[config.mk]
export PLATFORM = ihp-sg13g2
export DESIGN_NAME = c432_bist_ctrl
export DESIGN_NICKNAME = d
export VERILOG_FILES = /design/src/rtl/c432_bist_ctrl.sv
export SDC_FILE = /design/constraint.sdc
export NUM_CORES = 1
export LEC_CHECK = 0
export BUFFER_PORTS_ARGS = -buffer_cell sg13g2_buf_2
export CORE_ASPECT_RATIO = 0.75
export CORE_MARGIN = 30
export CORE_UTILIZATION = 30
export CTS_CLUSTER_SIZE = 7
export DETAILED_ROUTE_END_ITERATION = 8
export GPL_TIMING_DRIVEN = 0
export SYNTH_ARGS = -nofsm -noshare
export SYNTH_HDL_FRONTEND = slang
export SYNTH_SLANG_ARGS = --single-unit
[constraint.sdc]
create_clock -name clk -period 3.9 [get_ports clk]
set_input_delay 0.195 -clock clk [delete_from_list [all_inputs] [get_ports clk]]
set_output_delay 0.195 -clock clk [all_outputs]
set_load 0.05 [all_outputs]
[src/rtl/c432_bist_ctrl.sv]
// BIST sequencer for the registered c432 wrapper.
// A 36-bit LFSR drives the wrapper inputs, and a 16-bit MISR compacts the wrapper outputs.
// When a run completes, the final signature is compared against a golden value.
module c432_bist_ctrl #(
  parameter int unsigned N_PATTERNS = 1024,
  parameter logic [35:0] LFSR_SEED  = 36'h000000001,
  parameter logic [15:0] MISR_SEED  = 16'h0000,
  parameter logic [15:0] GOLDEN_SIG = 16'h0000
) (
  input  logic        clk,
  input  logic        reset,
  input  logic        start,
  input  logic        abort,
  output logic [35:0] pat_out,
  input  logic [6:0]  resp_in,
  output logic        busy,
  output logic        done,
  output logic        pass,
  output logic [15:0] signature
);

  typedef enum logic [1:0] {StIdle, StApply, StDrain, StDone} state_e;

  // An all-zero seed would lock the LFSR, so substitute 1.
  localparam logic [35:0] SeedEff = (LFSR_SEED == 36'h0) ? 36'h1 : LFSR_SEED;
  localparam logic [15:0] LastPat = 16'(N_PATTERNS - 1);

  state_e      state_q;
  logic [35:0] lfsr_q;
  logic [15:0] misr_q;
  logic [15:0] pat_cnt_q;
  logic [1:0]  drain_cnt_q;
  logic [1:0]  vld_q;
  logic        busy_q;
  logic        done_q;
  logic        pass_q;

  logic [35:0] lfsr_next;
  logic [15:0] misr_next;
  logic        misr_fb;

  // Next-value functions for the pattern generator and the response compactor.
  always_comb begin
    lfsr_next = {lfsr_q[34:0], lfsr_q[35] ^ lfsr_q[24]};
    misr_fb   = misr_q[15] ^ misr_q[14] ^ misr_q[12] ^ misr_q[3];
    misr_next = {misr_q[14:0], misr_fb} ^ {9'b0, resp_in};
  end

  // Sequencer: controls state, the pattern and drain counters, the LFSR, the MISR and status.
  always_ff @(posedge clk or posedge reset) begin
    if (reset) begin
      state_q     <= StIdle;
      lfsr_q      <= '0;
      misr_q      <= '0;
      pat_cnt_q   <= '0;
      drain_cnt_q <= '0;
      vld_q       <= '0;
      busy_q      <= 1'b0;
      done_q      <= 1'b0;
      pass_q      <= 1'b0;
    end else begin
      // vld tracks the two-register latency through the wrapper.
      vld_q <= {vld_q[0], state_q == StApply};
      if (vld_q[1]) begin
        misr_q <= misr_next;
      end
      unique case (state_q)
        StIdle, StDone: begin
          if (start) begin
            state_q     <= StApply;
            lfsr_q      <= SeedEff;
            misr_q      <= MISR_SEED;
            pat_cnt_q   <= '0;
            drain_cnt_q <= '0;
            busy_q      <= 1'b1;
            done_q      <= 1'b0;
            pass_q      <= 1'b0;
          end
        end
        StApply: begin
          if (abort) begin
            // The partial signature is frozen, including any compaction due on this edge.
            state_q <= StIdle;
            vld_q   <= '0;
            misr_q  <= misr_q;
            busy_q  <= 1'b0;
          end else begin
            lfsr_q    <= lfsr_next;
            pat_cnt_q <= pat_cnt_q + 16'd1;
            if (pat_cnt_q == LastPat) begin
              state_q <= StDrain;
            end
          end
        end
        StDrain: begin
          if (abort) begin
            state_q <= StIdle;
            vld_q   <= '0;
            misr_q  <= misr_q;
            busy_q  <= 1'b0;
          end else if (drain_cnt_q == 2'd2) begin
            state_q <= StDone;
            busy_q  <= 1'b0;
            done_q  <= 1'b1;
            pass_q  <= (misr_q == GOLDEN_SIG);
          end else begin
            drain_cnt_q <= drain_cnt_q + 2'd1;
          end
        end
        default: state_q <= StIdle;
      endcase
    end
  end

  // Patterns are presented only while applying, so the wrapper sees zeros otherwise.
  assign pat_out   = (state_q == StApply) ? lfsr_q : '0;
  assign busy      = busy_q;
  assign done      = done_q;
  assign pass      = pass_q;
  assign signature = misr_q;

endmodule

* Yosys cells after proc, flatten, opt, wreduce, memory -nomap -nowiden *
Cells that the tools add are included.

word-level totals
  bits in registers = 77
  latch bits = 0
  memory bits (writable) = 0
  memory bits (read-only) = 0
  bits of input ports = 11
  output and inout port bits = 55
  logic and storage cells = 77
  memories = 0

operators by class
  add/sub/neg operators = 2
  multipliers = 0
  div/mod/pow operators = 0
  $lt $le $gt $ge = 0
  equal/unequal tests = 14
  shift-type cells = 0
  muxes and demuxes = 36
  bitwise logic cells = 5
  reduce and logical (&&, ||, !) cells = 11

operators with widths
  operator                 number
  $mux W36                 3
  $mux W16                 5
  $pmux W36 S2             1
  $pmux W16 S2             2
  $mux W2                  10
  $add A16 B1 Y16 const B  1
  $eq A16 B10 Y1 const B   1
  $logic_not A16 Y1        1
  $xor A16 B7 Y16          1
  $ne A2 B2 Y1 const B     7
  $mux W1                  9
  $reduce_and A3 Y1        3
  $pmux W2 S2              2
  $reduce_and A4 Y1        2
  $eq A2 B2 Y1 const B     3
  $ne A3 B3 Y1 const B     2
  $pmux W2 S3              1
  $pmux W1 S2              2
  $reduce_bool A2 Y1       2
  $reduce_or A2 Y1         2
  $xor A1 B1 Y1            4
  $pmux W1 S3              1
  $add A2 B1 Y2 const B    1
  $eq A2 B1 Y1 const B     1
  $logic_not A2 Y1         1

* Depth between registers and ports, before layout *
Gate-level depths: netlist of run 1.

  word-level depth = 7
  depth in mapped cells = 7
  depth with buffers taken out = 6

* Least setup slack after synthesis of run 1 *
No wires, ideal clock.

  path type = register to register
  start = register state_q[0]
  end = register lfsr_q[2]
  library setup time = 0.118 ns
  data arrival time = 1.010 ns
  required time = 3.782 ns
  path slack = 2.772 ns
  cell stages (with the launch flop) = 6
  path buffers = 2
  period minus slack after synthesis = 1.128 ns
  cell sequence = dfrbpq_1 nor2b_1 buf_1 buf_1 and2_1 mux2_1

between the ends
  longest elaborated chain between the ends = 4
  elaborated cells on any way between the ends = 9
  those cells by class = eq/ne: 4; mux: 1; reduce/logical: 4

ends and longest elaborated chain
  what                                                                 RTL line  source
  start: declaration                                                   28        state_e state_q;
  start signal: assignment                                             52        state_q <= StIdle;
  start signal: assignment                                             70        state_q <= StApply;
  start signal: assignment                                             83        state_q <= StIdle;
  $eq A2 B2 Y1 / $logic_not A2 Y1 (equally long branches)              67        unique case (state_q)
  $reduce_or A2 Y1                                                     67
  $ne A2 B2 Y1 (no line) / $reduce_bool A2 Y1 (equally long branches)  n/a
  $reduce_and A3 Y1 (no line)                                          n/a
  end signal: assignment                                               88        lfsr_q <= lfsr_next;
  end: declaration                                                     29        logic [35:0] lfsr_q;

Several ways; a longest one is shown, not always the timed one.
A chain may end at the register's enable or synchronous reset.

* Final worst setup path of run 1 *
  start = register state_q[0]
  end = register lfsr_q[4]

Same word-level chain as after synthesis.

==> results by group, run 1 <==
Timing
  – RSZ-0062 raised after global routing: false
  – PnR worst setup slack: 2.02 ns
  – Fin crit period: 1.88 ns
  – Final Hold Slack: 0.107 ns
  – Max-fanout violation count: 1
  – Clk_skew: 0.00425 ns
  – Setup violators final: 0
  – Fmax: 0.532 GHz
  – Period utilization: 48.2%
  – Fin Setup TNS: 0 ns
  – Fin. Hold Viols: 0
  – Actual slew at the worst max-slew pin: 0.276 ns
  – Max transition margin: 89.0%
  – Count of pins over their slew limit: 0

Layout
  – Share of layout cells above drive strength 1: 20.3%
  – Final Core Density: 37.3%
  – Nets: 472
  – Filler cell count: 1355
  – Most frequent cells in the layout: dfrbpq_1 (77), buf_2 (65), nand2_1 (39), mux2_1 (37), and2_1 (37)
  – Multi-input logic area: 0.00261 sq mm
  – Most common cell after layout, fill and taps aside: dfrbpq_1
  – Seq. cell area: 0.00377 sq mm
  – Area Overhead vs Synth: 23.4%
  – ANT cells: 0

Global routing
  – Vias in the first global route: 3007
  – Largest net degree at the start of global routing: 17
  – First-pass GRT wire length: 20700 um
  – Initial antenna violation count: 0
  – Total track usage: 4.16%
  – GRT overflow: 0

Route
  – Drt first pass iters: 4
  – Routed WL: 13400 um
  – Remaining DRCs: 0
  – Routed vias: 2759
  – Post-route antenna net violation count: 0
  – Drt via density: 5.97
  – Routed WL per cell: 29.0 um
  – Iteration-0 DRC Markers: 121

Setup path
  – R2R depth: 9
  – CP peak stage delay: 0.24 ns
  – Critical Path AT: 2.05 ns
  – Most frequent CP cell: buf_1
  – Crit end category: flip-flop
  – R2R setup slack: 2.02 ns
  – Startpoint type of the worst setup path: flip-flop
  – Bufs and invs on worst path: 6
  – RR Endpoint: lfsr_q[4]$_DFFE_PP0P_
  – Worst path slowest cell: a22oi_1
  – Crit path max fanout: 8
  – WP data required: 4.07 ns
  – CP Cell Sequence: buf_4, buf_1, xnor2_1, a22oi_1, buf_4, buf_1, buf_8, buf_1, mux2_1
  – Kind of critical path: reg2reg
  – Delay-heaviest family, CP: buffers and inverters
  – FF-to-FF Start: state_q[0]$_DFFE_PP0P_

Power and ir drop
  – Max VDD drop: 6.14 mV
  – Pwr Density: 355 mW/mm^2
  – Pleak: 924 nW
  – Total Power: 2.92 mW

Yosys
  – Synth unique cells: 28
  – Seq/Total Area, Yosys: 56.6%
  – Syn Area/Cell: 19.2 sq um
  – Mapped Nets: 359
  – FF+latch count, synth: 77
  – Post-Syn Area: 0.00667 sq mm
  – Gate Count Post-Synth: 348
  – Ys Warns: 1

Clocking
  – Worst-Skew Late Latency: 0.29 ns
  – Max clock buf depth: 2
  – Clock Tree Root: buf_8
  – Hold buffers post-CTS: 0
  – CTS tree: done
  – CTS Buf Count: 17
  – Htree depth: 4
  – Post-CTS setup buffers: 0
  – Clock Sinks: 77
  – Clk slew on worst S/H paths: 0.03 ns
  – # resized after CTS: 0

Placed design
  – Final HPWL DP: 10800 um
  – Routability-driven placement congestion ratio: 0.535
  – DP Worst Slack: 1.98 ns
  – IO buf count: 64

Die
  – # IOs: 66
  – CORE AREA: 0.0221 sq mm
  – Die Area: 0.0439 sq mm
  – Taps Inserted: 0
  – Rows: 34
  – Initial Utilization: 30.2%
  – Die H: 189 um
  – Die Width: 232 um

Job
  – Max_cap viols: 0

Hold path
  – Hold_sp: resp_in[5]
  – Hold Path Stages: 3
  – Hold Path Class: in2reg
  – Hold Path Sink: signature[5]$_DFFE_PP0P_

Status
  – Status: complete, but fails checks
  – Failing checks: max-fanout violations
## report_power, final
part / internal [mW] / total [mW] / switching, mW
registers: 1.22 / 1.28 / 0.0563
clock network: 0.615 / 0.871 / 0.255
logic: 0.331 / 0.774 / 0.443
## flip-flops by register name, summed over array words and instances, names as in the netlist
register	flops
pass	1
done	1
lfsr_q	36
pat_cnt_q	16
busy	1
signature	16
state_q	2
vld_q	2
drain_cnt_q	2
## cell usage after synthesis, drive strengths merged
cell type  number  area (sq um)
o21ai          22           200
xor2            4          58.1
nand2b          3          32.7
buf            15           205
nor3            7          63.5
and2           37           336
nand3b          1          12.7
or2             2          20.0
a22oi           5          54.2
inv            14          78.0
nor4           11           131
a221oi          1          14.5
nand2          39           283
nand4           3          32.7
nor2           21           152
a21oi          19           172
mux2           37           671
dfrbpq         77          3770
xnor2          20           290
nand3           6          54.4
nor2b           4          36.3
## worst max-delay path by stage
stage	from	endpoint	cells past startpoint	slack [ns]
global route	state_q[0]$_DFFE_PP0P_	lfsr_q[30]$_DFFE_PP0P_	9	1.87
detailed placement	abort	lfsr_q[4]$_DFFE_PP0P_	9	1.98
floorplan	reset	busy$_DFFE_PP0P_	1	2.16
global placement	reset	pat_cnt_q[2]$_DFFE_PP0P_	2	1.60
CTS	state_q[0]$_DFFE_PP0P_	lfsr_q[4]$_DFFE_PP0P_	9	2.01
finish	state_q[0]$_DFFE_PP0P_	lfsr_q[4]$_DFFE_PP0P_	9	2.02
## cell families (layout without fill, tap and decap cells)
group,after synthesis,after routing,share of synthesized area (%)
flops,77,77,56.6
buf+inv,29,143,4.24
simple gates,134,134,17.3
xor+xnor,24,24,5.22
compound gates,47,47,6.61
mux,37,37,10.1
## cell type report
class | count | area share, %
repair buffers | 94 | 9.70
plain buffers | 15 | 2.49
clock inverters | 3 | 0.198
inverters | 14 | 0.948
multi-input cells | 242 | 31.8
flip-flops and latches | 77 | 45.8
clock buffers | 17 | 9.10
## routing by layer
metal,GRT usage (%),routed length [um],up-vias
Metal1,-,-,1469
Metal2,9.30,6580,1250
Metal3,7.50,6710,40
Metal4,0,113,0
Metal5,0,0,-
## metrics by stage
| stage | cells | cell area, sq um |
|---|---|---|
| floorplan | 348 | 6670 |
| global placement | 412 | 7250 |
| detailed placement | 442 | 7470 |
| CTS | 462 | 8230 |
| global route | 462 | 8230 |
| finish | 462 | 8230 |
## worst register-to-register path, delay by kind of cell, from the launching register on
| family | cells | stage delay [ns] |
|---|---|---|
| compound gates | 1 | 0.24 |
| xor+xnor | 1 | 0.14 |
| buf+inv | 6 | 0.97 |
| flops | 1 | 0.18 |
| mux | 1 | 0.22 |
No activity file was read; power rests on OpenSTA's default activity.
==> run 2: changes to the inputs <==
==> constraint.sdc (replaced) <==
create_clock -name clk -period 1.65 [get_ports clk]
set_input_delay 0.0825 -clock clk [delete_from_list [all_inputs] [get_ports clk]]
set_output_delay 0.0825 -clock clk [all_outputs]
set_load 0.05 [all_outputs]
==> results by group, run 2 (synthesis gave the netlist of run 1 again) <==
Route
  – Routed vias: 2793
  – Remaining DRCs: 0
  – Iteration-0 DRC Markers: 138
  – Drt via density: 5.99
  – Drt first pass iters: 4
  – Routed WL per cell: 28.9 um
  – Post-route antenna net violation count: 0
  – Routed WL: 13500 um

Global routing
  – Initial antenna violation count: 0
  – GRT overflow: 0
  – Total track usage: 4.16%
  – Vias in the first global route: 3005
  – Largest net degree at the start of global routing: 17
  – First-pass GRT wire length: 20600 um

Setup path
  – Critical Path AT: 1.45 ns
  – Bufs and invs on worst path: 5
  – Startpoint type of the worst setup path: flip-flop
  – Crit path max fanout: 8
  – Worst path slowest cell: dfrbpq_1
  – Delay-heaviest family, CP: buffers and inverters
  – Most frequent CP cell: buf_1
  – WP data required: 1.57 ns
  – CP Cell Sequence: nor2b_2, buf_1, buf_2, buf_1, buf_1, and2_1, buf_2
  – Crit end category: output pin
  – CP peak stage delay: 0.18 ns
  – Kind of critical path: reg2out

Layout
  – Filler cell count: 1354
  – Multi-input logic area: 0.00262 sq mm
  – Reg with most FFs: lfsr_q
  – Max reg flops: 36
  – Seq. cell area: 0.00377 sq mm
  – Most common cell after layout, fill and taps aside: dfrbpq_1
  – Share of layout cells above drive strength 1: 22.1%
  – Nets: 476
  – Area Overhead vs Synth: 24.6%
  – Most frequent cells in the layout: dfrbpq_1 (77), buf_2 (73), nand2_1 (39), mux2_1 (37), and2_1 (37)
  – ANT cells: 0

Timing
  – Max-fanout violation count: 1
  – Clk_skew: 0.00768 ns
  – Fmax: 0.651 GHz
  – Final Hold Slack: 0.0136 ns
  – Fin crit period: 1.54 ns
  – Max transition margin: 89.4%
  – Fin. Hold Viols: 0
  – Period utilization: 93.1%
  – Actual slew at the worst max-slew pin: 0.266 ns
  – Setup violators final: 0
  – RSZ-0062 raised after global routing: false
  – Count of pins over their slew limit: 0

Status
  – Failing checks: max-fanout violations
  – Status: complete, but fails checks

Clocking
  – CTS tree: done
  – Clock Sinks: 77
  – CTS Buf Count: 17
  – Max clock buf depth: 2
  – Htree depth: 4
  – Clock Tree Root: buf_8
  – Clk slew on worst S/H paths: 0.03 ns
  – Worst-Skew Late Latency: 0.30 ns

Die
  – Die H: 189 um
  – Die Area: 0.0439 sq mm
  – Die Width: 232 um
  – # IOs: 66
  – Initial Utilization: 30.2%
  – Rows: 34
  – Taps Inserted: 0
  – CORE AREA: 0.0221 sq mm

Placed design
  – IO buf count: 64
  – Final HPWL DP: 10800 um
  – Routability-driven placement congestion ratio: 0.535

Power and ir drop
  – Total Power: 6.95 mW
  – Max VDD drop: 16.5 mV
  – Pleak: 920 nW
  – Pwr Density: 836 mW/mm^2

Hold path
  – Hold Path Class: in2reg

Job
  – Max_cap viols: 0
run 2: cell types whose count changed in the layout (fill, tap and decap cells not counted):
cell           previous run  this run
buf_2                    65        73
nor2b_2                   0         1
buf_1                    36        29
dlygate4sd3_1             0         3
nor2b_1                   4         3
run 2: cell type report:
cell class	instances	area share, %
clock inverters	3	0.197
multi-input cells	242	31.5
clock buffers	17	9.02
flip-flops and latches	77	45.4
plain buffers	15	2.47
inverters	14	0.939
repair buffers	98	10.5
run 2: worst register-to-register path: stages (launching register included):
cell and delay (ns):
dfrbpq_1 0.19, buf_4 0.10, buf_2 0.12, xnor2_1 0.11, a22oi_1 0.12, buf_4 0.14
buf_2 0.15, buf_8 0.10, buf_2 0.14, mux2_1 0.19
run 2: report_power, final:
group | internal [mW] | total (mW) | switching (mW)
combinational | 0.817 | 1.87 | 1.05
sequential | 2.88 | 3.02 | 0.136
clock | 1.45 | 2.06 | 0.602
run 2: routing by layer:
| metal | up-vias | wire length, um | global-route usage [%] |
|---|---|---|---|
| Metal2 | 1292 | 6600 | 9.31 |
| Metal4 | 2 | 133 | 0 |
| Metal1 | 1475 | - | - |
| Metal3 | 24 | 6710 | 7.48 |
| Metal5 | - | 33 | 0 |
run 2: metrics by stage:
stage,util (%),worst slack [ns],area [sq um],setup TNS [ns],cells
after floorplan,-,0.0218,6670,0,348
after global placement,32.8,-0.542,7250,-40.35,412
after detailed placement,33.8,-0.226,7470,-3.19,442
after CTS,37.6,0.0297,8300,0,466
after global routing,37.6,0.0103,8310,0,466
final,37.6,0.115,8310,0,466
run 2: path summary, 6_finish.rpt:
check                                  startpoint                        to  slack (ns)  cells past startpoint
setup / recovery           state_q[0]$_DFFE_PP0P_               pat_out[31]        0.11                      7
hold / removal                         resp_in[6]  signature[6]$_DFFE_PP0P_        0.01                      3
setup reg to reg           state_q[1]$_DFFE_PP0P_     lfsr_q[4]$_DFFE_PP0P_        0.16                      9
hold reg to reg                vld_q[0]$_DFF_PP0_        vld_q[1]$_DFF_PP0_        0.26                      1
max in group asynchronous                   reset    lfsr_q[30]$_DFFE_PP0P_        0.48                      7
min in group asynchronous                   reset    lfsr_q[27]$_DFFE_PP0P_        0.31                      4
run 2: what timing repair did:
action                     in CTS  in global routing
hold buffers                    3                  0
cloned                          0                  0
resized for setup               5                  4
pin swaps                       1                  0
setup buffers                   1                  0
hold endpoints to repair        3                  0
setup endpoints to repair      35                 31
==> run 3: changes to the inputs <==
--- a/config.mk
+++ b/config.mk
@@ -12,6 +12,7 @@
 export CTS_CLUSTER_SIZE = 7
 export DETAILED_ROUTE_END_ITERATION = 8
 export GPL_TIMING_DRIVEN = 0
+export MAX_ROUTING_LAYER = Metal4
 export SYNTH_ARGS = -nofsm -noshare
 export SYNTH_HDL_FRONTEND = slang
 export SYNTH_SLANG_ARGS = --single-unit
==> results by group, run 3 (synthesis gave the netlist of run 1 again) <==
Status
  – Status: complete, but fails checks
  – Failing checks: max-fanout violations

Placed design
  – Dpl cells: 442
  – IO buf count: 64
  – DP Worst Slack: -0.226 ns
  – Routability-driven placement congestion ratio: 0.665
  – Final HPWL DP: 10800 um

Die
  – # IOs: 66
  – Taps Inserted: 0
  – Initial Utilization: 30.2%
  – Die Area: 0.0439 sq mm
  – Die H: 189 um
  – Rows: 34
  – CORE AREA: 0.0221 sq mm
  – Die Width: 232 um

Hold path
  – Hold Path Class: in2reg

Layout
  – Area Overhead vs Synth: 24.6%
  – Final Core Density: 37.6%
  – Reg with most FFs: lfsr_q
  – Filler cell count: 1354
  – Max reg flops: 36
  – Finished Layout Cells: 466
  – Share of layout cells above drive strength 1: 22.1%
  – Seq. cell area: 0.00377 sq mm
  – Multi-input logic area: 0.00262 sq mm
  – Most frequent cells in the layout: dfrbpq_1 (77), buf_2 (73), nand2_1 (39), mux2_1 (37), and2_1 (37)
  – Most common cell after layout, fill and taps aside: dfrbpq_1
  – ANT cells: 0
  – Nets: 476

Job
  – Max_cap viols: 0

Timing
  – Count of pins over their slew limit: 0
  – Actual slew at the worst max-slew pin: 0.277 ns
  – Max-fanout violation count: 1
  – Fmax: 0.658 GHz
  – Max transition margin: 89.0%
  – PnR worst setup slack: 0.130 ns
  – RSZ-0062 raised after global routing: false
  – Fin. Hold Viols: 0
  – Setup violators final: 0
  – Period utilization: 92.1%
  – Final Hold Slack: 0.0144 ns
  – Fin crit period: 1.52 ns
  – Clk_skew: 0.00392 ns

Global routing
  – First-pass GRT wire length: 20700 um
  – Vias in the first global route: 3017
  – GRT overflow: 0
  – Total track usage: 5.75%
  – Largest net degree at the start of global routing: 17
  – Initial antenna violation count: 0

Route
  – Routed vias: 2798
  – Iteration-0 DRC Markers: 129
  – Drt first pass iters: 4
  – Routed WL: 13500 um
  – Remaining DRCs: 0
  – Top sig layer: Metal4
  – Metal4 wire len: 128 um
  – Metal3 wire len: 6740 um
  – Drt via density: 6.00
  – Routed WL per cell: 28.9 um
  – Post-route antenna net violation count: 0
  – DRT Metal2 WL: 6600 um

Clocking
  – Clock Tree Root: buf_8
  – Worst-Skew Late Latency: 0.29 ns
  – Max clock buf depth: 2
  – Clock Sinks: 77
  – CTS tree: done
  – CTS Buf Count: 17
  – Htree depth: 4
  – Clk slew on worst S/H paths: 0.03 ns

Power and ir drop
  – Pleak: 920 nW
  – Max VDD drop: 16.5 mV
  – Pwr Density: 836 mW/mm^2
  – Total Power: 6.94 mW

Setup path
  – WP data required: 1.57 ns
  – Critical Path AT: 1.44 ns
  – Kind of critical path: reg2out
  – Crit end category: output pin
  – Startpoint type of the worst setup path: flip-flop
  – Crit path max fanout: 8
## run 3: path summary, 6_finish.rpt
path / end / slack (ns) / cells past startpoint / startpoint
min in group asynchronous: lfsr_q[27]$_DFFE_PP0P_ / 0.31 / 4 / reset
setup / recovery: pat_out[31] / 0.13 / 7 / state_q[0]$_DFFE_PP0P_
hold / removal: signature[6]$_DFFE_PP0P_ / 0.01 / 3 / resp_in[6]
hold reg to reg: vld_q[1]$_DFF_PP0_ / 0.26 / 1 / vld_q[0]$_DFF_PP0_
max in group asynchronous: lfsr_q[30]$_DFFE_PP0P_ / 0.49 / 7 / reset
setup reg to reg: lfsr_q[4]$_DFFE_PP0P_ / 0.15 / 9 / state_q[1]$_DFFE_PP0P_
## run 3: what timing repair did
action | CTS | global route
pin swaps | 1 | 0
gates resized for setup | 5 | 4
hold endpoints to repair | 3 | 0
setup buffers | 1 | 0
endpoints found under the setup margin | 35 | 33
hold buffers | 3 | 0
## run 3: power by group
part	total [mW]	internal (mW)	switching (mW)
logic	1.87	0.817	1.05
clock network	2.06	1.45	0.601
registers	3.02	2.88	0.136
## run 3: critical path, stage by stage, from the launching register on
cell and delay (ns):
dfrbpq_1 0.18, nor2b_2 0.13, buf_1 0.12, buf_2 0.14, buf_1 0.11, buf_1 0.15
and2_1 0.15, buf_2 0.16
## run 3: area by class of cell
type	instances	share of cell area, %
buffer	15	2.47
clock buffer	17	9.02
clock inverter	3	0.197
inverter	14	0.939
multi-input combinational	242	31.5
sequential	77	45.4
timing repair buffer	98	10.5
## run 3: through the flow
step,instance area [sq um],setup TNS (ns)
2_1_floorplan,6670,0
3_3_place_gp,7250,-40.35
4_1_cts,8300,0
6_report,8310,0
5_1_grt,8310,0
3_5_place_dp,7470,-3.19
## run 3: layer usage
metal   vias up  GRT usage [%]
Metal5        -              -
Metal4        0              0
Metal3       34           7.48
Metal2     1289           9.27
Metal1     1475              -
